Note: the PDK is modified. The flow below ran on IHP SG13G2 with a modified .lib file, in which the cells' delays, pin capacitances and power were randomly rescaled. The results are therefore not those of the original IHP SG13G2. The other PDK files (.lef, .gds, wire RC) are unchanged.

**config.mk**
```make
export PLATFORM = ihp-sg13g2
export DESIGN_NAME = spi_slave_all_modes_flat
export DESIGN_NICKNAME = d
export VERILOG_FILES = /design/src/rtl/spi_slave_all_modes_pkg.sv /design/src/rtl/spi_slave_all_modes_if.sv /design/src/rtl/spi_slave_all_modes_sync_edge.sv /design/src/rtl/spi_slave_all_modes.sv /design/src/flat_wrapper.sv
export SDC_FILE = /design/constraint.sdc
export NUM_CORES = 1
export LEC_CHECK = 0
export ABC_AREA = 1
export BUFFER_PORTS_ARGS = -buffer_cell sg13g2_buf_2
export CAP_MARGIN = 20
export CORE_MARGIN = 20
export CORE_UTILIZATION = 60
export DETAILED_ROUTE_END_ITERATION = 10
export GPL_TIMING_DRIVEN = 0
export LIB_FILES = /design/modified/sg13g2_stdcell_typ_1p20V_25C.lib
export PLACE_DENSITY = 0.95
export SLEW_MARGIN = 40
export SYNTH_ARGS = -nofsm -noshare
export SYNTH_HDL_FRONTEND = slang
export SYNTH_SLANG_ARGS = --single-unit
export TNS_END_PERCENT = 1
```
**constraint.sdc**
```tcl
create_clock -name i_Clk -period 4.6 [get_ports i_Clk]
set_clock_uncertainty 0.1 [all_clocks]
set_input_delay 1.15 -clock i_Clk [delete_from_list [all_inputs] [get_ports i_Clk]]
set_output_delay 1.15 -clock i_Clk [all_outputs]
set_load 0.005 [all_outputs]
```
**src/rtl/spi_slave_all_modes_pkg.sv**
```systemverilog
// Shared types and constants for the SPI slave.
// State encoding, mode codes and byte width.
package spi_pkg;

    localparam int SPI_BYTE_W = 8;
    localparam int SPI_CNT_W  = $clog2(SPI_BYTE_W);

    typedef enum logic {
        IDLE   = 1'b0,
        ACTIVE = 1'b1
    } spi_state_e;

    // {CPOL, CPHA}
    localparam logic [1:0] MODE0 = 2'b00;
    localparam logic [1:0] MODE1 = 2'b01;
    localparam logic [1:0] MODE2 = 2'b10;
    localparam logic [1:0] MODE3 = 2'b11;

endpackage

```
**src/rtl/spi_slave_all_modes_if.sv**
```systemverilog
// User-side TX/RX handshake and SPI pins of the slave.
// slave = the SPI slave block, master = whatever drives it.
interface spi_slave_all_modes_if;
    import spi_pkg::*;

    logic                  i_CPOL;
    logic                  i_CPHA;
    logic [SPI_BYTE_W-1:0] i_TX_Byte;
    logic                  i_TX_DV;
    logic                  o_TX_Ready;
    logic                  o_TX_Underrun;
    logic                  o_RX_DV;
    logic [SPI_BYTE_W-1:0] o_RX_Byte;
    logic                  i_SPI_Clk;
    logic                  i_SPI_MOSI;
    logic                  i_SPI_CS_n;
    logic                  o_SPI_MISO;
    logic                  o_SPI_MISO_OE;

    modport slave (
        input  i_CPOL, i_CPHA, i_TX_Byte, i_TX_DV,
        input  i_SPI_Clk, i_SPI_MOSI, i_SPI_CS_n,
        output o_TX_Ready, o_TX_Underrun,
        output o_RX_DV, o_RX_Byte,
        output o_SPI_MISO, o_SPI_MISO_OE
    );

    modport master (
        output i_CPOL, i_CPHA, i_TX_Byte, i_TX_DV,
        output i_SPI_Clk, i_SPI_MOSI, i_SPI_CS_n,
        input  o_TX_Ready, o_TX_Underrun,
        input  o_RX_DV, o_RX_Byte,
        input  o_SPI_MISO, o_SPI_MISO_OE
    );

endinterface

```
**src/rtl/spi_slave_all_modes_sync_edge.sv**
```systemverilog
// Multi-flop synchroniser for an asynchronous pin with
// single-cycle rise/fall pulses on the synced value.
module spi_sync_edge #(
    parameter int   STAGES  = 2,
    parameter logic RST_VAL = 1'b0
) (
    input  logic i_Clk,
    input  logic i_Rst_L,
    input  logic i_D,
    output logic o_Q,
    output logic o_Rise,
    output logic o_Fall
);

    logic [STAGES-1:0] sync_q;
    logic              prev_q;

    always_ff @(posedge i_Clk or negedge i_Rst_L) begin
        if (!i_Rst_L) begin
            sync_q <= {STAGES{RST_VAL}};
            prev_q <= RST_VAL;
        end else begin
            sync_q <= {sync_q[STAGES-2:0], i_D};
            prev_q <= sync_q[STAGES-1];
        end
    end

    assign o_Q    = sync_q[STAGES-1];
    assign o_Rise = o_Q & ~prev_q;
    assign o_Fall = ~o_Q & prev_q;

endmodule

```
**src/rtl/spi_slave_all_modes.sv**
```systemverilog
// SPI slave for all CPOL/CPHA modes, oversampled in i_Clk,
// with a one-deep TX holding register and multi-byte frames.
module spi_slave_all_modes
    import spi_pkg::*;
#(
    parameter int SYNC_STAGES = 2
) (
    input  logic                        i_Clk,
    input  logic                        i_Rst_L,
    spi_slave_all_modes_if.slave        bus
);

    localparam logic [SPI_CNT_W-1:0] LAST_BIT =
        SPI_CNT_W'(SPI_BYTE_W - 1);

    logic sclk_s, sclk_rise, sclk_fall;
    logic cs_s, cs_rise, cs_fall;
    logic [SYNC_STAGES-1:0] mosi_q;
    logic mosi_s;

    spi_sync_edge #(
        .STAGES  (SYNC_STAGES),
        .RST_VAL (1'b0)
    ) u_sclk (
        .i_Clk   (i_Clk),
        .i_Rst_L (i_Rst_L),
        .i_D     (bus.i_SPI_Clk),
        .o_Q     (sclk_s),
        .o_Rise  (sclk_rise),
        .o_Fall  (sclk_fall)
    );

    spi_sync_edge #(
        .STAGES  (SYNC_STAGES),
        .RST_VAL (1'b1)
    ) u_cs (
        .i_Clk   (i_Clk),
        .i_Rst_L (i_Rst_L),
        .i_D     (bus.i_SPI_CS_n),
        .o_Q     (cs_s),
        .o_Rise  (cs_rise),
        .o_Fall  (cs_fall)
    );

    always_ff @(posedge i_Clk or negedge i_Rst_L) begin
        if (!i_Rst_L) begin
            mosi_q <= '0;
        end else begin
            mosi_q <= {mosi_q[SYNC_STAGES-2:0], bus.i_SPI_MOSI};
        end
    end

    assign mosi_s = mosi_q[SYNC_STAGES-1];

    spi_state_e                 state_q;
    logic [1:0]                 mode_q;
    logic [SPI_CNT_W-1:0]       bit_cnt_q;
    logic [SPI_BYTE_W-2:0]      rx_sh_q;
    logic [SPI_BYTE_W-1:0]      tx_sh_q;
    logic [SPI_BYTE_W-1:0]      hold_q;
    logic                       hold_full_q;
    logic                       rx_dv_q;
    logic [SPI_BYTE_W-1:0]      rx_byte_q;
    logic                       urun_q;
    logic                       miso_q;
    logic                       oe_q;

    logic sclk_edge, lead_e, trail_e;
    logic sample_e, shift_e;
    logic frame_on, load;
    logic [SPI_BYTE_W-1:0] tx_load_d;

    assign sclk_edge = sclk_rise | sclk_fall;
    assign lead_e    = sclk_edge & (sclk_s != mode_q[1]);
    assign trail_e   = sclk_edge & (sclk_s == mode_q[1]);

    always_comb begin
        sample_e = 1'b0;
        shift_e  = 1'b0;
        unique case (mode_q)
            MODE0, MODE2: begin
                sample_e = lead_e;
                shift_e  = trail_e;
            end
            MODE1, MODE3: begin
                sample_e = trail_e;
                shift_e  = lead_e;
            end
        endcase
    end

    assign frame_on = (state_q == ACTIVE) && !cs_s;

    // Counter at zero on a shift edge is end-of-byte for CPHA=0
    // and start-of-byte for CPHA=1; both are load points.
    assign load =
        (state_q == IDLE && cs_fall && !bus.i_CPHA) ||
        (frame_on && shift_e && bit_cnt_q == '0);

    assign tx_load_d = hold_full_q ? hold_q :
                       bus.i_TX_DV ? bus.i_TX_Byte : '0;

    always_ff @(posedge i_Clk or negedge i_Rst_L) begin
        if (!i_Rst_L) begin
            state_q     <= IDLE;
            mode_q      <= MODE0;
            bit_cnt_q   <= '0;
            rx_sh_q     <= '0;
            tx_sh_q     <= '0;
            hold_q      <= '0;
            hold_full_q <= 1'b0;
            rx_dv_q     <= 1'b0;
            rx_byte_q   <= '0;
            urun_q      <= 1'b0;
            miso_q      <= 1'b0;
            oe_q        <= 1'b0;
        end else begin
            rx_dv_q <= 1'b0;
            urun_q  <= 1'b0;

            if (load && hold_full_q) begin
                hold_full_q <= 1'b0;
            end else if (!load && !hold_full_q && bus.i_TX_DV) begin
                hold_q      <= bus.i_TX_Byte;
                hold_full_q <= 1'b1;
            end

            if (load) begin
                tx_sh_q <= tx_load_d;
                miso_q  <= tx_load_d[SPI_BYTE_W-1];
                urun_q  <= !hold_full_q && !bus.i_TX_DV;
            end

            unique case (state_q)
                IDLE: begin
                    if (cs_fall) begin
                        state_q   <= ACTIVE;
                        mode_q    <= {bus.i_CPOL, bus.i_CPHA};
                        bit_cnt_q <= '0;
                        oe_q      <= 1'b1;
                    end
                end
                ACTIVE: begin
                    if (cs_rise) begin
                        state_q <= IDLE;
                        oe_q    <= 1'b0;
                        miso_q  <= 1'b0;
                    end else if (frame_on) begin
                        if (shift_e && bit_cnt_q != '0) begin
                            tx_sh_q <= {tx_sh_q[SPI_BYTE_W-2:0], 1'b0};
                            miso_q  <= tx_sh_q[SPI_BYTE_W-2];
                        end
                        if (sample_e) begin
                            rx_sh_q   <= {rx_sh_q[SPI_BYTE_W-3:0], mosi_s};
                            bit_cnt_q <= bit_cnt_q + 1'b1;
                            if (bit_cnt_q == LAST_BIT) begin
                                rx_byte_q <= {rx_sh_q, mosi_s};
                                rx_dv_q   <= 1'b1;
                            end
                        end
                    end
                end
            endcase
        end
    end

    assign bus.o_TX_Ready    = ~hold_full_q;
    assign bus.o_TX_Underrun = urun_q;
    assign bus.o_RX_DV       = rx_dv_q;
    assign bus.o_RX_Byte     = rx_byte_q;
    assign bus.o_SPI_MISO    = miso_q;
    assign bus.o_SPI_MISO_OE = oe_q;

endmodule

```
**src/flat_wrapper.sv**
```systemverilog
// flat-port wrapper written by rule: the top's interface ports become plain ports
module spi_slave_all_modes_flat import spi_pkg::*;
#(
    parameter int SYNC_STAGES = 2
)
  (i_Clk, i_Rst_L, bus_i_CPOL, bus_i_CPHA, bus_i_TX_Byte, bus_i_TX_DV, bus_i_SPI_Clk, bus_i_SPI_MOSI, bus_i_SPI_CS_n, bus_o_TX_Ready, bus_o_TX_Underrun, bus_o_RX_DV, bus_o_RX_Byte, bus_o_SPI_MISO, bus_o_SPI_MISO_OE);
  spi_slave_all_modes_if bus_i ();
  input  logic i_Clk;
  input  logic i_Rst_L;
  input wire logic [$bits(bus_i.i_CPOL)-1:0] bus_i_CPOL;
  input wire logic [$bits(bus_i.i_CPHA)-1:0] bus_i_CPHA;
  input wire logic [$bits(bus_i.i_TX_Byte)-1:0] bus_i_TX_Byte;
  input wire logic [$bits(bus_i.i_TX_DV)-1:0] bus_i_TX_DV;
  input wire logic [$bits(bus_i.i_SPI_Clk)-1:0] bus_i_SPI_Clk;
  input wire logic [$bits(bus_i.i_SPI_MOSI)-1:0] bus_i_SPI_MOSI;
  input wire logic [$bits(bus_i.i_SPI_CS_n)-1:0] bus_i_SPI_CS_n;
  output wire logic [$bits(bus_i.o_TX_Ready)-1:0] bus_o_TX_Ready;
  output wire logic [$bits(bus_i.o_TX_Underrun)-1:0] bus_o_TX_Underrun;
  output wire logic [$bits(bus_i.o_RX_DV)-1:0] bus_o_RX_DV;
  output wire logic [$bits(bus_i.o_RX_Byte)-1:0] bus_o_RX_Byte;
  output wire logic [$bits(bus_i.o_SPI_MISO)-1:0] bus_o_SPI_MISO;
  output wire logic [$bits(bus_i.o_SPI_MISO_OE)-1:0] bus_o_SPI_MISO_OE;
  assign bus_i.i_CPOL = bus_i_CPOL;
  assign bus_i.i_CPHA = bus_i_CPHA;
  assign bus_i.i_TX_Byte = bus_i_TX_Byte;
  assign bus_i.i_TX_DV = bus_i_TX_DV;
  assign bus_i.i_SPI_Clk = bus_i_SPI_Clk;
  assign bus_i.i_SPI_MOSI = bus_i_SPI_MOSI;
  assign bus_i.i_SPI_CS_n = bus_i_SPI_CS_n;
  assign bus_o_TX_Ready = bus_i.o_TX_Ready;
  assign bus_o_TX_Underrun = bus_i.o_TX_Underrun;
  assign bus_o_RX_DV = bus_i.o_RX_DV;
  assign bus_o_RX_Byte = bus_i.o_RX_Byte;
  assign bus_o_SPI_MISO = bus_i.o_SPI_MISO;
  assign bus_o_SPI_MISO_OE = bus_i.o_SPI_MISO_OE;
  spi_slave_all_modes #(.SYNC_STAGES(SYNC_STAGES)) u_core (.i_Clk(i_Clk), .i_Rst_L(i_Rst_L), .bus(bus_i));
endmodule
```
**ihp-sg13g2_excerpts/config.mk**
```make
# Some lines of ihp-sg13g2/config.mk
# The design's config.mk overrides what is set with ?=.
export DONT_USE_CELLS += \
sg13g2_lgcp_1 \
sg13g2_sighold \
sg13g2_slgcp_1 \
sg13g2_dfrbp_2
export MIN_ROUTING_LAYER    ?= Metal2
export MAX_ROUTING_LAYER    ?= Metal5
```
**ihp-sg13g2_excerpts/tech.lef**
```lef
# Some lines of ihp-sg13g2/lef/sg13g2_tech.lef
LAYER Metal1
  TYPE ROUTING ;
  DIRECTION HORIZONTAL ;
  PITCH 0.42 ;
  WIDTH 0.16 ;
END Metal1
LAYER Metal2
  TYPE ROUTING ;
  DIRECTION VERTICAL ;
  PITCH 0.48 ;
  WIDTH 0.20 ;
END Metal2
LAYER Metal3
  TYPE ROUTING ;
  DIRECTION HORIZONTAL ;
  PITCH 0.42 ;
  WIDTH 0.20 ;
END Metal3
LAYER Metal4
  TYPE ROUTING ;
  DIRECTION VERTICAL ;
  PITCH 0.48 ;
  WIDTH 0.20 ;
END Metal4
LAYER Metal5
  TYPE ROUTING ;
  DIRECTION HORIZONTAL ;
  PITCH 0.42 ;
  WIDTH 0.20 ;
END Metal5
# Some lines of ihp-sg13g2/lef/sg13g2_stdcell.lef
SITE CoreSite
  CLASS CORE ;
  SIZE 0.48 BY 3.78 ;
END CoreSite
```
**ihp-sg13g2_excerpts/setRC.tcl**
```tcl
# Some lines of ihp-sg13g2/setRC.tcl
# kohm/um and pF/um, for estimates until the routed wires are extracted.
set_layer_rc -layer Metal2 -resistance 2.53519E-03 -capacitance 1.69121E-04
set_layer_rc -layer Metal3 -resistance 1.54329E-03 -capacitance 1.82832E-04
set_layer_rc -layer Metal4 -resistance 6.31424E-04 -capacitance 1.66454E-04
set_layer_rc -layer Metal5 -resistance 6.84051E-04 -capacitance 8.57431E-05
set_wire_rc -signal -resistance 2.07259E-03 -capacitance 1.73072E-04
set_wire_rc -clock -resistance 2.48603E-03 -capacitance 1.44812E-04
```
**ihp-sg13g2_excerpts/modified/cells.lib**
```liberty
/* Modified .lib (not the original IHP SG13G2 values) */
/* An excerpt, not the whole library; the values are the modified ones that the flow read. Cells:
   for some kinds of gate, the type with the most instances after synthesis of run 1. It also covers
   part of the worst setup path after synthesis of run 1. Delay tables are given for some arcs of
   that path, cut to the rows and columns near its slews and loads. Where several tables fit an
   arc's edges, the slowest sets its delay; tables that set no delay on this path are left out.
   Further tables are examples, with their first few index points only. Other cells, attributes and
   tables are omitted. */
/* /design/modified/sg13g2_stdcell_typ_1p20V_25C.lib (modified) */
library (sg13g2_stdcell_typ_1p20V_25C) {
  delay_model : table_lookup;
  capacitive_load_unit (1,pf);
  leakage_power_unit : "1pW";
  time_unit : "1ns";
  voltage_unit : "1V";
  nom_voltage : 1.2;
  power_lut_template (POWER_7x7ds1) {
    variable_1 : input_transition_time;
    variable_2 : total_output_net_capacitance;
  }
  lu_table_template (TIMING_DELAY_7x7ds1) {
    variable_1 : input_net_transition;
    variable_2 : total_output_net_capacitance;
  }
  power_lut_template (passive_POWER_7x1ds1) {
    variable_1 : input_transition_time;
  }
  cell (sg13g2_a21oi_1) {
    area : 9.072;
    cell_leakage_power : 287.337;
    pin (Y) {
      direction : "output";
      function : "!((A1*A2)+B1)";
      timing () {
        related_pin : "A1";
        timing_sense : negative_unate;
        timing_type : combinational;
        cell_rise (TIMING_DELAY_7x7ds1) {
          index_1 ("0.0186, 0.0966, 0.174");
          index_2 ("0.001, 0.0234, 0.039");
          values ( \
            "0.0478484, 0.182277, 0.274111", \
            "0.0741008, 0.215385, 0.307651", \
            "0.0884713, 0.243221, 0.336661" \
          );
        }
      }
    }
    pin (A1) {
      direction : "input";
      capacitance : 0.00274267;
    }
    pin (A2) {
      direction : "input";
      capacitance : 0.00277504;
    }
    pin (B1) {
      direction : "input";
      capacitance : 0.00261924;
    }
  }
  cell (sg13g2_and2_1) {
    area : 9.072;
    cell_leakage_power : 254.579;
    pin (X) {
      direction : "output";
      function : "(A*B)";
      timing () {
        related_pin : "A";
        timing_sense : positive_unate;
        timing_type : combinational;
        cell_rise (TIMING_DELAY_7x7ds1) {
          index_1 ("0.0186, 0.0966, 0.174");
          index_2 ("0.001, 0.0234");
          values ( \
            "0.0729272, 0.14859", \
            "0.108336, 0.18507", \
            "0.131572, 0.209215" \
          );
        }
      }
    }
    pin (A) {
      direction : "input";
      capacitance : 0.00259341;
    }
    pin (B) {
      direction : "input";
      capacitance : 0.00258684;
    }
  }
  cell (sg13g2_buf_4) {
    area : 14.5152;
    pin (X) {
      direction : "output";
      function : "A";
      timing () {
        related_pin : "A";
        timing_sense : positive_unate;
        timing_type : combinational;
        cell_fall (TIMING_DELAY_7x7ds1) {
          index_1 ("0.0966, 0.174, 0.3294");
          index_2 ("0.001, 0.0936, 0.156");
          values ( \
            "0.103839, 0.171657, 0.20865", \
            "0.129506, 0.199494, 0.236453", \
            "0.16603, 0.241055, 0.278143" \
          );
        }
      }
    }
    pin (A) {
      direction : "input";
      capacitance : 0.00451662;
    }
  }
  cell (sg13g2_buf_8) {
    area : 23.5872;
    cell_leakage_power : 1073.67;
    pin (X) {
      direction : "output";
      function : "A";
    }
    pin (A) {
      direction : "input";
      capacitance : 0.0104503;
    }
  }
  cell (sg13g2_dfrbpq_1) {
    area : 48.9888;
    cell_leakage_power : 1317.13;
    pin (Q) {
      direction : "output";
      function : "IQ";
      timing () {
        related_pin : "CLK";
        timing_sense : non_unate;
        timing_type : rising_edge;
        cell_rise (TIMING_DELAY_7x7ds1) {
          index_1 ("0.0186, 0.0966");
          index_2 ("0.001, 0.0234");
          values ( \
            "0.26573, 0.376645", \
            "0.329601, 0.441493" \
          );
        }
      }
    }
    pin (CLK) {
      direction : "input";
      capacitance : 0.00376676;
      internal_power () {
        rise_power (passive_POWER_7x1ds1) {
          index_1 ("0.0186, 0.0966, 0.174");
          values ( \
            "0.00773276, 0.00746235, 0.00748083" \
          );
        }
      }
    }
    pin (D) {
      direction : "input";
      capacitance : 0.00193068;
    }
    pin (RESET_B) {
      direction : "input";
      capacitance : 0.00691786;
    }
    ff (IQ,IQN) {
      clear : "RESET_B'";
      clocked_on : "CLK";
      next_state : "D";
    }
  }
  cell (sg13g2_inv_1) {
    area : 5.4432;
    cell_leakage_power : 131.047;
    pin (Y) {
      direction : "output";
      function : "!(A)";
      timing () {
        related_pin : "A";
        timing_sense : negative_unate;
        timing_type : combinational;
        cell_fall (TIMING_DELAY_7x7ds1) {
          index_1 ("0.0186, 0.0966");
          index_2 ("0.001, 0.0234, 0.039");
          values ( \
            "0.0214745, 0.0779201, 0.115137", \
            "0.0428589, 0.127278, 0.167921" \
          );
        }
      }
      internal_power () {
        related_pin : "A";
        rise_power (POWER_7x7ds1) {
          index_1 ("0.0186, 0.0966, 0.174");
          index_2 ("0.001, 0.0234, 0.039");
          values ( \
            "0.00177649, 0.00228446, 0.00227748", \
            "0.00177597, 0.00200169, 0.00209139", \
            "0.00199064, 0.00193653, 0.00199071" \
          );
        }
      }
    }
    pin (A) {
      direction : "input";
      capacitance : 0.00346961;
    }
  }
  cell (sg13g2_mux2_1) {
    area : 18.144;
    cell_leakage_power : 428.63;
    pin (X) {
      direction : "output";
      function : "(!S*A0)+(S*A1)";
      timing () {
        related_pin : "A0";
        timing_sense : positive_unate;
        timing_type : combinational;
        cell_rise (TIMING_DELAY_7x7ds1) {
          index_1 ("0.0186, 0.0966");
          index_2 ("0.001, 0.0234, 0.039");
          values ( \
            "0.0855388, 0.162, 0.210062", \
            "0.12399, 0.200812, 0.248977" \
          );
        }
      }
    }
    pin (A0) {
      direction : "input";
      capacitance : 0.0025303;
    }
    pin (A1) {
      direction : "input";
      capacitance : 0.002625;
    }
    pin (S) {
      direction : "input";
      capacitance : 0.00459578;
    }
  }
  cell (sg13g2_nand2_1) {
    area : 7.2576;
    cell_leakage_power : 123.493;
    pin (Y) {
      direction : "output";
      function : "!(A*B)";
      timing () {
        related_pin : "A";
        timing_sense : negative_unate;
        timing_type : combinational;
        cell_rise (TIMING_DELAY_7x7ds1) {
          index_1 ("0.0186, 0.0966");
          index_2 ("0.001, 0.0234");
          values ( \
            "0.0372575, 0.142451", \
            "0.0716772, 0.212401" \
          );
        }
      }
    }
    pin (A) {
      direction : "input";
      capacitance : 0.00303023;
    }
    pin (B) {
      direction : "input";
      capacitance : 0.00312703;
    }
  }
  cell (sg13g2_nand2_2) {
    area : 10.8864;
    pin (Y) {
      direction : "output";
      function : "!(A*B)";
      timing () {
        related_pin : "B";
        timing_sense : negative_unate;
        timing_type : combinational;
        cell_fall (TIMING_DELAY_7x7ds1) {
          index_1 ("0.174, 0.3294");
          index_2 ("0.001, 0.0468, 0.078");
          values ( \
            "0.115991, 0.330793, 0.446008", \
            "0.143398, 0.415742, 0.544787" \
          );
        }
      }
    }
    pin (A) {
      direction : "input";
      capacitance : 0.0058712;
    }
    pin (B) {
      direction : "input";
      capacitance : 0.00599879;
    }
  }
  cell (sg13g2_nor2_1) {
    area : 7.2576;
    cell_leakage_power : 119.41;
    pin (Y) {
      direction : "output";
      function : "!(A+B)";
      timing () {
        related_pin : "B";
        timing_sense : negative_unate;
        timing_type : combinational;
        cell_rise (TIMING_DELAY_7x7ds1) {
          index_1 ("0.0186, 0.0966");
          index_2 ("0.001, 0.0234");
          values ( \
            "0.0531656, 0.251826", \
            "0.0874775, 0.304782" \
          );
        }
      }
    }
    pin (A) {
      direction : "input";
      capacitance : 0.00331434;
    }
    pin (B) {
      direction : "input";
      capacitance : 0.00318178;
    }
  }
  cell (sg13g2_o21ai_1) {
    area : 9.072;
    cell_leakage_power : 181.095;
    pin (Y) {
      direction : "output";
      function : "!((A1+A2)*B1)";
      timing () {
        related_pin : "B1";
        timing_sense : negative_unate;
        timing_type : combinational;
        when : "(!A1 * A2)";
        cell_fall (TIMING_DELAY_7x7ds1) {
          index_1 ("0.0186, 0.0966");
          index_2 ("0.001, 0.0234");
          values ( \
            "0.0311432, 0.127929", \
            "0.0523451, 0.168203" \
          );
        }
      }
      internal_power () {
        related_pin : "B1";
        rise_power (POWER_7x7ds1) {
          index_1 ("0.0186, 0.0966");
          index_2 ("0.001, 0.0234, 0.039");
          values ( \
            "0.00189875, 0.00247455, 0.002466", \
            "0.0017268, 0.00220992, 0.00225361" \
          );
        }
      }
    }
    pin (A1) {
      direction : "input";
      capacitance : 0.00337155;
    }
    pin (A2) {
      direction : "input";
      capacitance : 0.0033406;
    }
    pin (B1) {
      direction : "input";
      capacitance : 0.00320963;
    }
  }
  cell (sg13g2_xnor2_1) {
    area : 14.5152;
    cell_leakage_power : 416.801;
    pin (Y) {
      direction : "output";
      function : "!(A^B)";
      timing () {
        related_pin : "A";
        timing_sense : non_unate;
        timing_type : combinational;
        cell_rise (TIMING_DELAY_7x7ds1) {
          index_1 ("0.0186, 0.0966, 0.174");
          index_2 ("0.001, 0.0234, 0.039");
          values ( \
            "0.069083, 0.236747, 0.350961", \
            "0.104061, 0.2776, 0.392276", \
            "0.12579, 0.312886, 0.428553" \
          );
        }
      }
    }
    pin (A) {
      direction : "input";
      capacitance : 0.00708346;
    }
    pin (B) {
      direction : "input";
      capacitance : 0.00641127;
    }
  }
}
```
# results with the modified .lib
* Use of the excerpt's cells after synthesis of run 1
** Cells by type
- dfrbpq_1 :: count 49, area 2400.5 um^2
- inv_1 :: count 37, area 201.4 um^2
- o21ai_1 :: count 33, area 299.4 um^2
- nand2_1 :: count 24, area 174.2 um^2
- a21oi_1 :: count 20, area 181.4 um^2
- nor2_1 :: count 12, area 87.1 um^2
- mux2_1 :: count 4, area 72.6 um^2
- nand2_2 :: count 3, area 32.7 um^2
- buf_8 :: count 2, area 47.2 um^2
- and2_1 :: count 2, area 18.1 um^2
- buf_4 :: count 1, area 14.5 um^2
- xnor2_1 :: count 1, area 14.5 um^2
- other types (13) :: count 29, area 322.7 um^2
- total :: count 217, area 3866.2 um^2

* Cell delays on the worst setup path before layout of run 1
Ideal clock, no wire load.
** Start of the path
- Path type :: input -> register
- Input arrival :: 1.1500 ns
** Arc by arc
- inv_1 :: arc A->Y, edges rise->fall, input transition 0.0000 ns, fanout 2, load capacitance 0.0059 pF, arc delay 0.0272 ns, output arrival 1.1772 ns
- nor2_1 :: arc B->Y, edges fall->rise, input transition 0.0226 ns, fanout 4, load capacitance 0.0159 pF, arc delay 0.1880 ns, output arrival 1.3652 ns
- nand2_2 :: arc B->Y, edges rise->fall, input transition 0.2245 ns, fanout 5, load capacitance 0.0194 pF, arc delay 0.2187 ns, output arrival 1.5839 ns
- buf_4 :: arc A->X, edges fall->fall, input transition 0.1499 ns, fanout 10, load capacitance 0.0309 pF, arc delay 0.1439 ns, output arrival 1.7278 ns
- nand2_1 :: arc A->Y, edges fall->rise, input transition 0.0442 ns, fanout 1, load capacitance 0.0033 pF, arc delay 0.0606 ns, output arrival 1.7883 ns
- o21ai_1 :: arc B1->Y, edges rise->fall, input transition 0.0536 ns, fanout 1, load capacitance 0.0019 pF, arc delay 0.0451 ns, output arrival 1.8334 ns
** End of the path
- Arrival time :: 1.8334 ns
- Data required time :: 4.2910 ns
- Setup slack :: 2.4575 ns

# results with the modified .lib
==> metrics.md, run 1 <==
| Metric | Value |
|---|---|
| Status | `complete, no violations` |
| Critical path launch point type | `flop` |
| Core ar. | `roughly 0.0060 mm2` |
| Relative slew margins | `between 80% and 90%` |
| Placement Setup Slack | `just over 2 ns` |
| Largest net degree at the start of global routing | `9` |
| WS Path Type | `flop to flop` |
| Tap cell count | `0` |
| Crit path DAT | `approximately 2.5 ns` |
| Ranking of synthesized cells by area | `dfrbpq_1 (62%), o21ai_1 (7.7%), inv_1 (5.2%)` |
| Num Clock Sinks | `between 40 and 50` |
| Compound-Gate Fraction of Synth Area | `16.2%` |
| Hold Crit Depth | `0` |
| CTS H-tree lvls | `3` |
| Layout Cells excl Fill | `~280` |
| Skew-Pair Late Insertion Delay | `0.25 ns` |
| Final WL | `just over 6000 um` |
| Layout Nets | `roughly 290` |
| Most common library cells after synthesis | `dfrbpq_1 (49), inv_1 (37), o21ai_1 (33)` |
| Worst endpoint required time | `~4.5 ns` |
| Main combinational cell family by area after synthesis | `compound AO/OA/AOI/OAI gates` |
| Initial core utilization | `64.2%` |
| DR WL Metal4 | `~280 um` |
| DIE WIDTH | `between 100 and 150 um` |
| Most frequent cell after synthesis | `dfrbpq_1` |
| Post-CTS Setup Bufs | `0` |
| Final hold violation count | `0` |
| Ports | `29` |
| Share of cells above drive strength 1 | `roughly a fifth` |
| Pins Over Slew Limit | `0` |
| Die area | `approximately 0.014 mm2` |
| Distinct cells, synth | `25` |
| Number of port buffers | `28` |
| Final core utilization | `between 70 and 80%` |
| Vias per cell | `a little under 6` |
| Synthesized area per cell | `between 15 and 20 um2` |
| Mapped Cells | `between 200 and 250` |
| Placed Instance Area | `between 0.004 and 0.005 mm2` |
| WL Metal3 | `roughly 2600 um` |
| HP Class | `flop to flop` |
| Highest clock rate | `slightly below 400 MHz` |
| Synth Cell Area | `around 0.0039 mm2` |
| Leak | `around 290 nW` |
| Root Buffer | `buf_4` |
| R2R Setup Slk | `around 2.0 ns` |
| Worst slew pin tran | `around 0.48 ns` |
| CP max FO | `8` |
| Post-synthesis simple-gate area fraction | `11.2%` |
| Num rows | `20` |
| Ant. Diodes | `0` |
| Layout fillers | `270` |
| Drt wl/cell | `roughly 22 um` |
| CP Capture Type | `flop` |
| Dpl hpwl | `4750 um` |
| Final worst slack | `between 2 and 2.5 ns` |
| Pwr per Cell Area | `a little over 200 mW/mm2` |
| Final period utilization | `56.0%` |
| Initial DRC count | `84` |
| DRT Metal2 WL | `roughly 3200 um` |
| Xor/xnor share of the synthesized area | `less than 1%` |
| GP Congestion | `~0.5` |
| Die span in y | `roughly 120 um` |
| Post-route ant nets | `0` |
| Pre-antenna DRT Iters | `4` |
| Max-fanout violation count | `0` |
| Main synth FF type | `dfrbpq_1` |
| Cell taking the most area after synthesis | `dfrbpq_1` |
| CTS resizes | `0` |
| Clock Pin Slew Worst Setup and Hold Paths | `0.06 ns` |
| CTS tree | `done` |
| First-pass GRT wire length | `9960 um` |
| Initial antenna violation count | `0` |
| Endpoints failing setup | `0` |
| Syn-to-layout area delta | `13.6%` |
| Grt ovf | `0` |
| #FFs+latches synth | `49` |
| Crit path time final | `~2.6 ns` |
| Vias | `~1,600` |
| TNS Setup | `0 ns` |
| Maximum clock path buffer count | `2` |
| Number of global-route vias before repair | `1,641` |
| YS warnings | `1` |
| Total global routing track utilization | `under 10%` |
| CTS hold repair buffers | `0` |
| Dpl cells | `259` |
| Maximum vdd drop | `approximately 1600 uV` |
| RSZ-0062 raised after global routing | `false` |
| Final instance area | `between 0.004 and 0.005 mm2` |
| R2r worst-path depth | `12` |
| Mux share of post-synthesis cell area | `1.88%` |
| Clock buffer count from CTS | `9` |
| Max-cap violation count | `0` |
| Share of Yosys cell area claimed by the top area cell type | `62.1%` |
| # DRC | `0` |
| Mapped Nets | `about 230` |
| Sequential area share after synthesis | `62.1%` |
-- final cells by class --
type                    count  area, um2  area share (%)
flip-flops and latches     49       2400            54.7
multi-input cells         123       1160            26.4
repair buffers             42        356            8.10
inverters                  39        220            5.00
clock buffers               9        131            2.98
plain buffers               6       85.3            1.94
clock inverters             7       38.1           0.868
-- kinds of logic after synthesis --
family,Yosys count
simple gates,52
flops,49
compound gates,65
mux,4
buf+inv,45
xor+xnor,2
-- stage by stage --
step / total power, mW / hold WS (ns)
floorplan: 0.663 / 0.221
global placement: 0.709 / 0.223
detailed placement: 0.726 / 0.228
CTS: 0.910 / 0.254
global route: 0.954 / 0.267
finish: 0.908 / 0.252
-- sequential cells by signal (all words and copies together) (netlist names), 3 cells and up --
signal	count
u_core.bus.o_RX_Byte	8
u_core.rx_sh_q	7
u_core.hold_q	8
u_core.tx_sh_q	7
u_core.bit_cnt_q	3
-- cells in the final DEF (no fill, tap or decap), types with 3 or more instances in the layout --
| cell | Yosys | final |
|---|---|---|
| a21oi_2 | 4 | 4 |
| nand2_1 | 24 | 24 |
| a22oi_1 | 8 | 8 |
| nor2_1 | 12 | 12 |
| nor2_2 | 5 | 5 |
| dfrbpq_1 | 49 | 49 |
| buf_4 | 1 | 10 |
| nand2_2 | 3 | 3 |
| o21ai_1 | 33 | 33 |
| buf_2 | 1 | 29 |
| a21oi_1 | 20 | 20 |
| mux2_1 | 4 | 4 |
| buf_1 | 2 | 16 |
| inv_1 | 37 | 44 |
-- worst paths after layout --
kind | from | to
min | u_core.u_cs.sync_q[0] | u_core.u_cs.sync_q[1]
min in group asynchronous | i_Rst_L | u_core.tx_sh_q[6]
min reg2reg | u_core.u_cs.sync_q[0] | u_core.u_cs.sync_q[1]
max reg2reg | u_core.u_sclk.sync_q[1] | u_core.bus.o_RX_Byte[5]
max | u_core.u_sclk.sync_q[1] | u_core.bus.o_RX_Byte[5]
max in group asynchronous | i_Rst_L | u_core.bus.o_RX_Byte[6]
-- critical path, stage by stage, from the launching register on --
cell and delay [ns]:
dfrbpq_1 0.45, xnor2_1 0.20, o21ai_1 0.11, a21oi_1 0.10
and2_2 0.14, buf_8 0.08, buf_1 0.20, inv_4 0.05
nor3_2 0.38, buf_8 0.19, buf_1 0.20, nor2_2 0.10
a21oi_2 0.07
-- per-layer routing --
| metal | track usage, % | up-vias | part of all wire, % |
|---|---|---|---|
| Metal4 | 0 | 0 | 4.6 |
| Metal1 | - | 855 | - |
| Metal3 | 9.34 | 53 | 43 |
| Metal5 | 0 | - | 0 |
| Metal2 | 16.7 | 725 | 52 |
-- power breakdown --
part	internal, mW	switching, mW
registers	0.511	0.0428
clock network	0.0735	0.112
logic	0.0674	0.100
No activity file was read; power rests on OpenSTA's default activity.
==> run 2: changes to the inputs <==
--- a/config.mk
+++ b/config.mk
@@ -9,11 +9,11 @@
 export BUFFER_PORTS_ARGS = -buffer_cell sg13g2_buf_2
 export CAP_MARGIN = 20
 export CORE_MARGIN = 20
-export CORE_UTILIZATION = 60
+export CORE_UTILIZATION = 56
 export DETAILED_ROUTE_END_ITERATION = 10
 export GPL_TIMING_DRIVEN = 0
 export LIB_FILES = /design/modified/sg13g2_stdcell_typ_1p20V_25C.lib
-export PLACE_DENSITY = 0.95
+export PLACE_DENSITY = 0.91
 export SLEW_MARGIN = 40
 export SYNTH_ARGS = -nofsm -noshare
 export SYNTH_HDL_FRONTEND = slang
==> constraint.sdc (replaced) <==
create_clock -name i_Clk -period 2.46 [get_ports i_Clk]
set_clock_uncertainty 0.1 [all_clocks]
set_input_delay 0.615 -clock i_Clk [delete_from_list [all_inputs] [get_ports i_Clk]]
set_output_delay 0.615 -clock i_Clk [all_outputs]
set_load 0.005 [all_outputs]
# results with the modified .lib
==> run 2 against run 1 <==
Net effect: cell count is 0.36% higher; worst hold slack lost 0.0024 ns; flip-flop and latch count is the same; register-to-register slack worse by 1.9 ns; wire length up 0.59%; critical path type unchanged; die area is 4.7% higher; largest power group unchanged.
==> metrics.md, run 2 (same netlist as run 1, synthesis figures left out) <==
| Metric | Value |
|---|---|
| Critical path launch point type | `flop` |
| Initial antenna violation count | `0 (unchanged)` |
| Grt ovf | `0 (unchanged)` |
| Critical R2R Launch | `u_core.u_sclk.sync_q[1]` |
| Final period utilization | `93.9% (+38 points)` |
| Highest clock rate | `433 MHz (+11%)` |
| Final instance area | `0.00440 mm2 (+0.17%)` |
| Syn-to-layout area delta | `13.7%` |
| Sequential cell area | `0.00240 mm2 (unchanged)` |
| Vias per cell | `5.87 (-1.2%)` |
| CP max FO | `8 (unchanged)` |
| Layout Nets | `287 (+0.35%)` |
| Maximum vdd drop | `1950 uV (+22%)` |
| Clock buffer count from CTS | `9 (unchanged)` |
| Max-fanout violation count | `0 (unchanged)` |
| Hold Crit Depth | `0 (unchanged)` |
| Total global routing track utilization | `5.73% (-0.55 points)` |
| Ports | `29 (unchanged)` |
| Num rows | `21 (+5.0%)` |
| Worst endpoint required time | `2.41 ns (-2.13 ns)` |
| Worst slew pin tran | `0.307 ns (-0.174 ns)` |
| Num Clock Sinks | `49 (unchanged)` |
| Max-cap violation count | `0 (unchanged)` |
| Final WL | `6180 um (+0.59%)` |
| Placement Setup Slack | `-0.0485 ns (-2.10 ns)` |
| CTS H-tree lvls | `3 (unchanged)` |
| Number of port buffers | `28 (unchanged)` |
| Number of global-route vias before repair | `1,649 (+0.49%)` |
| Post-route ant nets | `0 (unchanged)` |
| Vias | `1,619 (-0.86%)` |
| Final core utilization | `67.1% (-5.8 points)` |
| Ant. Diodes | `0 (unchanged)` |
| Skew-Pair Late Insertion Delay | `0.26 ns (about the same)` |
| Crit Reg-Reg Endpoint | `u_core.bus.o_RX_Byte[5]` |
| Layout fillers | `318 (+18%)` |
| Die span in y | `123 um (+2.3%)` |
| Crit path cell chain | `xor2_1 > o21ai_1 > nand2_1 > and2_2 > buf_8 > buf_1 > inv_4 > nor3_2 > buf_8 > buf_1 > nor2_2 > a21oi_2` |
| Largest net degree at the start of global routing | `9 (unchanged)` |
| Tap cell count | `0 (unchanged)` |
| Root Buffer | `buf_4` |
| Final worst slack | `0.150 ns (-1.88 ns)` |
| Drt wl/cell | `22.4 um (+0.22%)` |
| Max incr delay on CP | `0.43 ns (-0.02 ns)` |
| Multi-input gate area | `0.00116 mm2 (unchanged)` |
| Hold slack | `0.250 ns (-0.00237 ns)` |
| R2R Setup Slk | `0.15 ns (-1.88 ns)` |
| Dpl hpwl | `4690 um (-1.3%)` |
| CTS hold repair buffers | `0 (unchanged)` |
| Pins Over Slew Limit | `0 (unchanged)` |
| Endpoints failing setup | `0 (unchanged)` |
| Initial DRC count | `61 (-27%)` |
| Layout Cells excl Fill | `276 (+0.36%)` |
| R2r worst-path depth | `12 (unchanged)` |
| CTS tree | `done` |
| Total power | `1.70 mW (+87%)` |
| Placed Instance Area | `0.00422 mm2 (unchanged)` |
| Maximum clock path buffer count | `2 (unchanged)` |
| Pwr per Cell Area | `386 mW/mm2 (+87%)` |
| Commonest cells after routing, fill and taps aside | `dfrbpq_1 (49), inv_1 (44), o21ai_1 (33), buf_2 (29), nand2_1 (24)` |
| CP Capture Type | `flop` |
| Pre-antenna DRT Iters | `4 (unchanged)` |
| Share of cells above drive strength 1 | `20.7% (-0.075 points)` |
| RSZ-0062 raised after global routing | `false` |
| Initial core utilization | `59.0% (-5.2 points)` |
| Clock Pin Slew Worst Setup and Hold Paths | `0.06 ns (about the same)` |
| Die area | `0.0152 mm2 (+4.7%)` |
| Hold endpoint | `u_core.u_sclk.sync_q[1]` |
| Crit path time final | `2.31 ns (-0.264 ns)` |
| Leak | `365 nW (+26%)` |
| Status | `complete, no violations` |
| Core ar. | `0.00655 mm2 (+8.8%)` |
| Dpl cells | `259 (unchanged)` |
| Crit path DAT | `2.26 ns (-0.26 ns)` |
| # DRC | `0 (unchanged)` |
| DIE WIDTH | `123 um (+2.3%)` |
| HP Class | `flop to flop` |
| GP Congestion | `0.505 (+0.48%)` |
| TNS Setup | `0 ns (unchanged)` |
| First-pass GRT wire length | `9810 um (-1.6%)` |
| Slowest cell on crit path | `dfrbpq_1` |
| Min-Delay Startpoint | `u_core.u_sclk.sync_q[0]` |
| Final hold violation count | `0 (unchanged)` |
| Commonest non-fill, non-tap cell in the layout | `dfrbpq_1` |
| Relative slew margins | `87.7% (+6.9 points)` |
| WS Path Type | `flop to flop` |
[run 2: worst max path at each step]
stage	end	start	slack [ns]
3_5_place_dp	u_core.bus.o_RX_Byte[5]	u_core.u_sclk.sync_q[1]	-0.05
5_1_grt	u_core.bus.o_RX_Byte[6]	u_core.u_sclk.sync_q[1]	0.003
3_3_place_gp	u_core.bus.o_RX_Byte[5]	u_core.u_sclk.sync_q[1]	0.47
2_1_floorplan	u_core.bus.o_RX_Byte[5]	u_core.u_sclk.sync_q[1]	0.64
4_1_cts	u_core.bus.o_RX_Byte[5]	u_core.u_sclk.sync_q[1]	0.14
6_report	u_core.bus.o_RX_Byte[5]	u_core.u_sclk.sync_q[1]	0.15
[run 2: area by class of cell]
type,count,share of cell area [%]
multi-input cells,123,26.4
plain buffers,6,1.94
inverters,39,4.99
clock buffers,9,2.97
clock inverters,7,0.866
flip-flops and latches,49,54.6
repair buffers,43,8.25
[run 2: routing by layer]
metal | GRT usage (%) | vias up | wire length [um]
Metal2 | 15.6 | 729 | 3340
Metal1 | - | 855 | -
Metal4 | 0 | 0 | 179
Metal3 | 8.28 | 35 | 2660
Metal5 | 0 | - | 0
[run 2: critical path: cells and delay by family (launching register included)]
| kind | cells | cell delay [ns] |
|---|---|---|
| buffers and inverters | 5 | 0.65 |
| DFF | 1 | 0.43 |
| AOI/OAI and AO/OA | 2 | 0.18 |
| xor gates and xnor gates | 1 | 0.20 |
| and+or+nand+nor | 4 | 0.55 |
[run 2: repair_timing]
item / 4_1_cts / 5_1_grt
setup buffers: 1 / 0
setup endpoints to repair: 6 / 0
hold endpoints to repair: 0 / 0
resized for setup: 0 / 0
[run 2: report_power, final]
part           internal [mW]  total, mW  switching (mW)
sequential             0.956       1.04          0.0792
clock                  0.137      0.351           0.213
combinational          0.126      0.313           0.187
total                   1.22       1.70           0.479
==> run 3: changes to the inputs <==
--- a/config.mk
+++ b/config.mk
@@ -9,11 +9,12 @@
 export BUFFER_PORTS_ARGS = -buffer_cell sg13g2_buf_2
 export CAP_MARGIN = 20
 export CORE_MARGIN = 20
-export CORE_UTILIZATION = 56
+export CORE_UTILIZATION = 30
 export DETAILED_ROUTE_END_ITERATION = 10
 export GPL_TIMING_DRIVEN = 0
 export LIB_FILES = /design/modified/sg13g2_stdcell_typ_1p20V_25C.lib
-export PLACE_DENSITY = 0.91
+export PLACE_DENSITY = 0.59
+export SETUP_SLACK_MARGIN = 0.3
 export SLEW_MARGIN = 40
 export SYNTH_ARGS = -nofsm -noshare
 export SYNTH_HDL_FRONTEND = slang
# results with the modified .lib
==> run 3 against run 2 <==
Net effect: flip-flop and latch count is the same; worst hold slack worse by 0.0017 ns; sequential power is essentially flat; non-clock buffer count rose by 3; combinational power down 2%; die area grew 56%; setup slack gained 0.23 ns; first-iteration DRC count increased by 16%; fmax increased by 11%; core utilization is 31 points lower; clock-buffer cell count unchanged; global-route usage is 1.9 points lower.
==> metrics.md, run 3 (same netlist as run 1, synthesis figures left out) <==
| Metric | Value |
|---|---|
| Status | `complete, no violations` |
| Die span in y | `154 um (+25%)` |
| Syn-to-layout area delta | `14.6%` |
| CTS tree | `done` |
| First-pass GRT wire length | `10,100 um (+3.2%)` |
| Leak | `1210 nW (+230%)` |
| R2R Setup Slk | `0.38 ns (+0.23 ns)` |
| Total power | `1.70 mW (about the same)` |
| Ports | `29 (unchanged)` |
| Final hold violation count | `0 (unchanged)` |
| Initial antenna violation count | `0 (unchanged)` |
| HP Class | `flop to flop` |
| DRT Metal2 WL | `3420 um (+2.3%)` |
| Worst endpoint required time | `2.41 ns (about the same)` |
| Max-fanout violation count | `0 (unchanged)` |
| Pre-antenna DRT Iters | `4 (unchanged)` |
| GP Congestion | `0.489 (-3.1%)` |
| Drt wl/cell | `22.5 um (+0.65%)` |
| CTS H-tree lvls | `3 (unchanged)` |
| Max-cap violation count | `0 (unchanged)` |
| Maximum clock path buffer count | `2 (unchanged)` |
| Final period utilization | `84.6% (-9.3 points)` |
| Crit path time final | `2.08 ns (-0.230 ns)` |
| Clock Pin Slew Worst Setup and Hold Paths | `0.06 ns (about the same)` |
| Skew-Pair Late Insertion Delay | `0.26 ns (about the same)` |
| Comb pwr share | `18.1% (-0.3 points)` |
| Highest clock rate | `481 MHz (+11%)` |
| Vias per cell | `5.58 (-4.9%)` |
| Largest net degree at the start of global routing | `9 (unchanged)` |
| Placement Setup Slack | `-0.0563 ns (-0.00785 ns)` |
| Placed Instance Area | `0.00422 mm2 (unchanged)` |
| Die area | `0.0236 mm2 (+56%)` |
| Pint | `1.22 mW (+0.26%)` |
| Pins Over Slew Limit | `0 (unchanged)` |
| Hold slack | `0.248 ns (-0.00174 ns)` |
| WS Path Type | `flop to flop` |
| Layout Nets | `290 (+1.0%)` |
| CP max FO | `8 (unchanged)` |
| Switching pwr | `0.474 mW (-1.0%)` |
| Clock buffer count from CTS | `9 (unchanged)` |
| Number of port buffers | `28 (unchanged)` |
| Num rows | `29 (+38%)` |
| Post-route ant nets | `0 (unchanged)` |
| Vias | `1,557 (-3.8%)` |
| Relative slew margins | `87.8% (about the same)` |
| Layout fillers | `810 (+150%)` |
| # DRC | `0 (unchanged)` |
| CP Capture Type | `flop` |
| Ant. Diodes | `0 (unchanged)` |
| Num Clock Sinks | `49 (unchanged)` |
| Grt ovf | `0 (unchanged)` |
| Initial DRC count | `71 (+16%)` |
| Pwr per Cell Area | `383 mW/mm2 (-0.83%)` |
| Worst slew pin tran | `0.305 ns (-0.00206 ns)` |
| Root Buffer | `buf_4` |
| DIE WIDTH | `154 um (+25%)` |
| Clock share of power | `20.7% (about the same)` |
| Dpl hpwl | `4840 um (+3.2%)` |
| Switching Share | `27.9% (-0.28 points)` |
| Maximum vdd drop | `4530 uV (+130%)` |
| RSZ-0062 raised after global routing | `true` |
| Commonest non-fill, non-tap cell in the layout | `dfrbpq_1` |
| CTS hold repair buffers | `0 (unchanged)` |
| Initial core utilization | `31.1% (-28 points)` |
| WL Metal3 | `2860 um (+7.8%)` |
| DR WL Metal4 | `4 um (-98%)` |
| Endpoints failing setup | `0 (unchanged)` |
| Crit path DAT | `2.03 ns (-0.23 ns)` |
| Critical path launch point type | `flop` |
| Tap cell count | `0 (unchanged)` |
| Final worst slack | `0.380 ns (+0.230 ns)` |
| Commonest cells after routing, fill and taps aside | `dfrbpq_1 (45), inv_1 (44), o21ai_1 (33), buf_2 (32), nand2_1 (24)` |
| Final WL | `6280 um (+1.7%)` |
| Share of cells above drive strength 1 | `22.9% (+2.3 points)` |
| Final instance area | `0.00443 mm2 (+0.78%)` |
| Number of global-route vias before repair | `1,682 (+2.0%)` |
| Sequential share of power | `61.2% (+0.3 points)` |
| Core ar. | `0.0124 mm2 (+89%)` |
| Total global routing track utilization | `3.84% (-1.9 points)` |
[run 3: final timing paths]
kind,startpoint,to,cells after the start
max,u_core.u_sclk.sync_q[1],u_core.tx_sh_q[5],11
min,u_core.u_cs.sync_q[0],u_core.u_cs.sync_q[1],0
max reg2reg,u_core.u_sclk.sync_q[1],u_core.tx_sh_q[5],11
min reg2reg,u_core.u_cs.sync_q[0],u_core.u_cs.sync_q[1],0
max in group asynchronous,i_Rst_L,u_core.rx_sh_q[6],4
min in group asynchronous,i_Rst_L,u_core.rx_sh_q[4],2
[run 3: layout make-up]
| cell class | instances | area [um2] | share of cell area (%) |
|---|---|---|---|
| clock buffer | 9 | 131 | 2.95 |
| inverter | 39 | 220 | 4.95 |
| buffer | 6 | 85.3 | 1.92 |
| clock inverter | 7 | 38.1 | 0.860 |
| sequential | 49 | 2410 | 54.3 |
| multi-input combinational | 123 | 1160 | 26.2 |
| timing repair buffer | 46 | 390 | 8.80 |
[run 3: metrics by stage]
step	utilization [%]	TNS [ns]	std cells
2_1_floorplan	-	0	217
3_3_place_gp	33.2	0	245
3_5_place_dp	34.0	-0.184	259
4_1_cts	35.5	0	277
5_1_grt	35.7	0	279
6_report	35.7	0	279
[run 3: power groups by stage]
stage | clock (mW) | combinational (mW) | sequential, mW
6_report | 0.352 | 0.307 | 1.04
3_3_place_gp | 0 | 0.287 | 1.05
3_5_place_dp | 0 | 0.307 | 1.05
5_1_grt | 0.389 | 0.352 | 1.05
4_1_cts | 0.359 | 0.307 | 1.04
2_1_floorplan | 0 | 0.213 | 1.03
[run 3: layer usage]
layer	vias to the layer above	share of wire, %	GRT usage (%)
Metal2	691	54	9.17
Metal5	-	0	0
Metal1	864	-	-
Metal4	0	0.064	0
Metal3	2	46	6.51
[run 3: what timing repair did]
item                       in CTS  in global routing
resized for setup               3                  3
setup endpoints to repair       9                 17
setup buffers                   2                  2
pin swaps                       1                  1
[run 3: worst max-delay path, cell delays in order, from the launching register on]
cell and delay, ns:
dfrbpq_2 0.39, nor2_2 0.10, o21ai_1 0.16, nand2_2 0.16
and2_1 0.13, a21oi_2 0.15, inv_1 0.14, buf_2 0.12
buf_1 0.17, o21ai_1 0.09, o21ai_1 0.07, a22oi_1 0.07
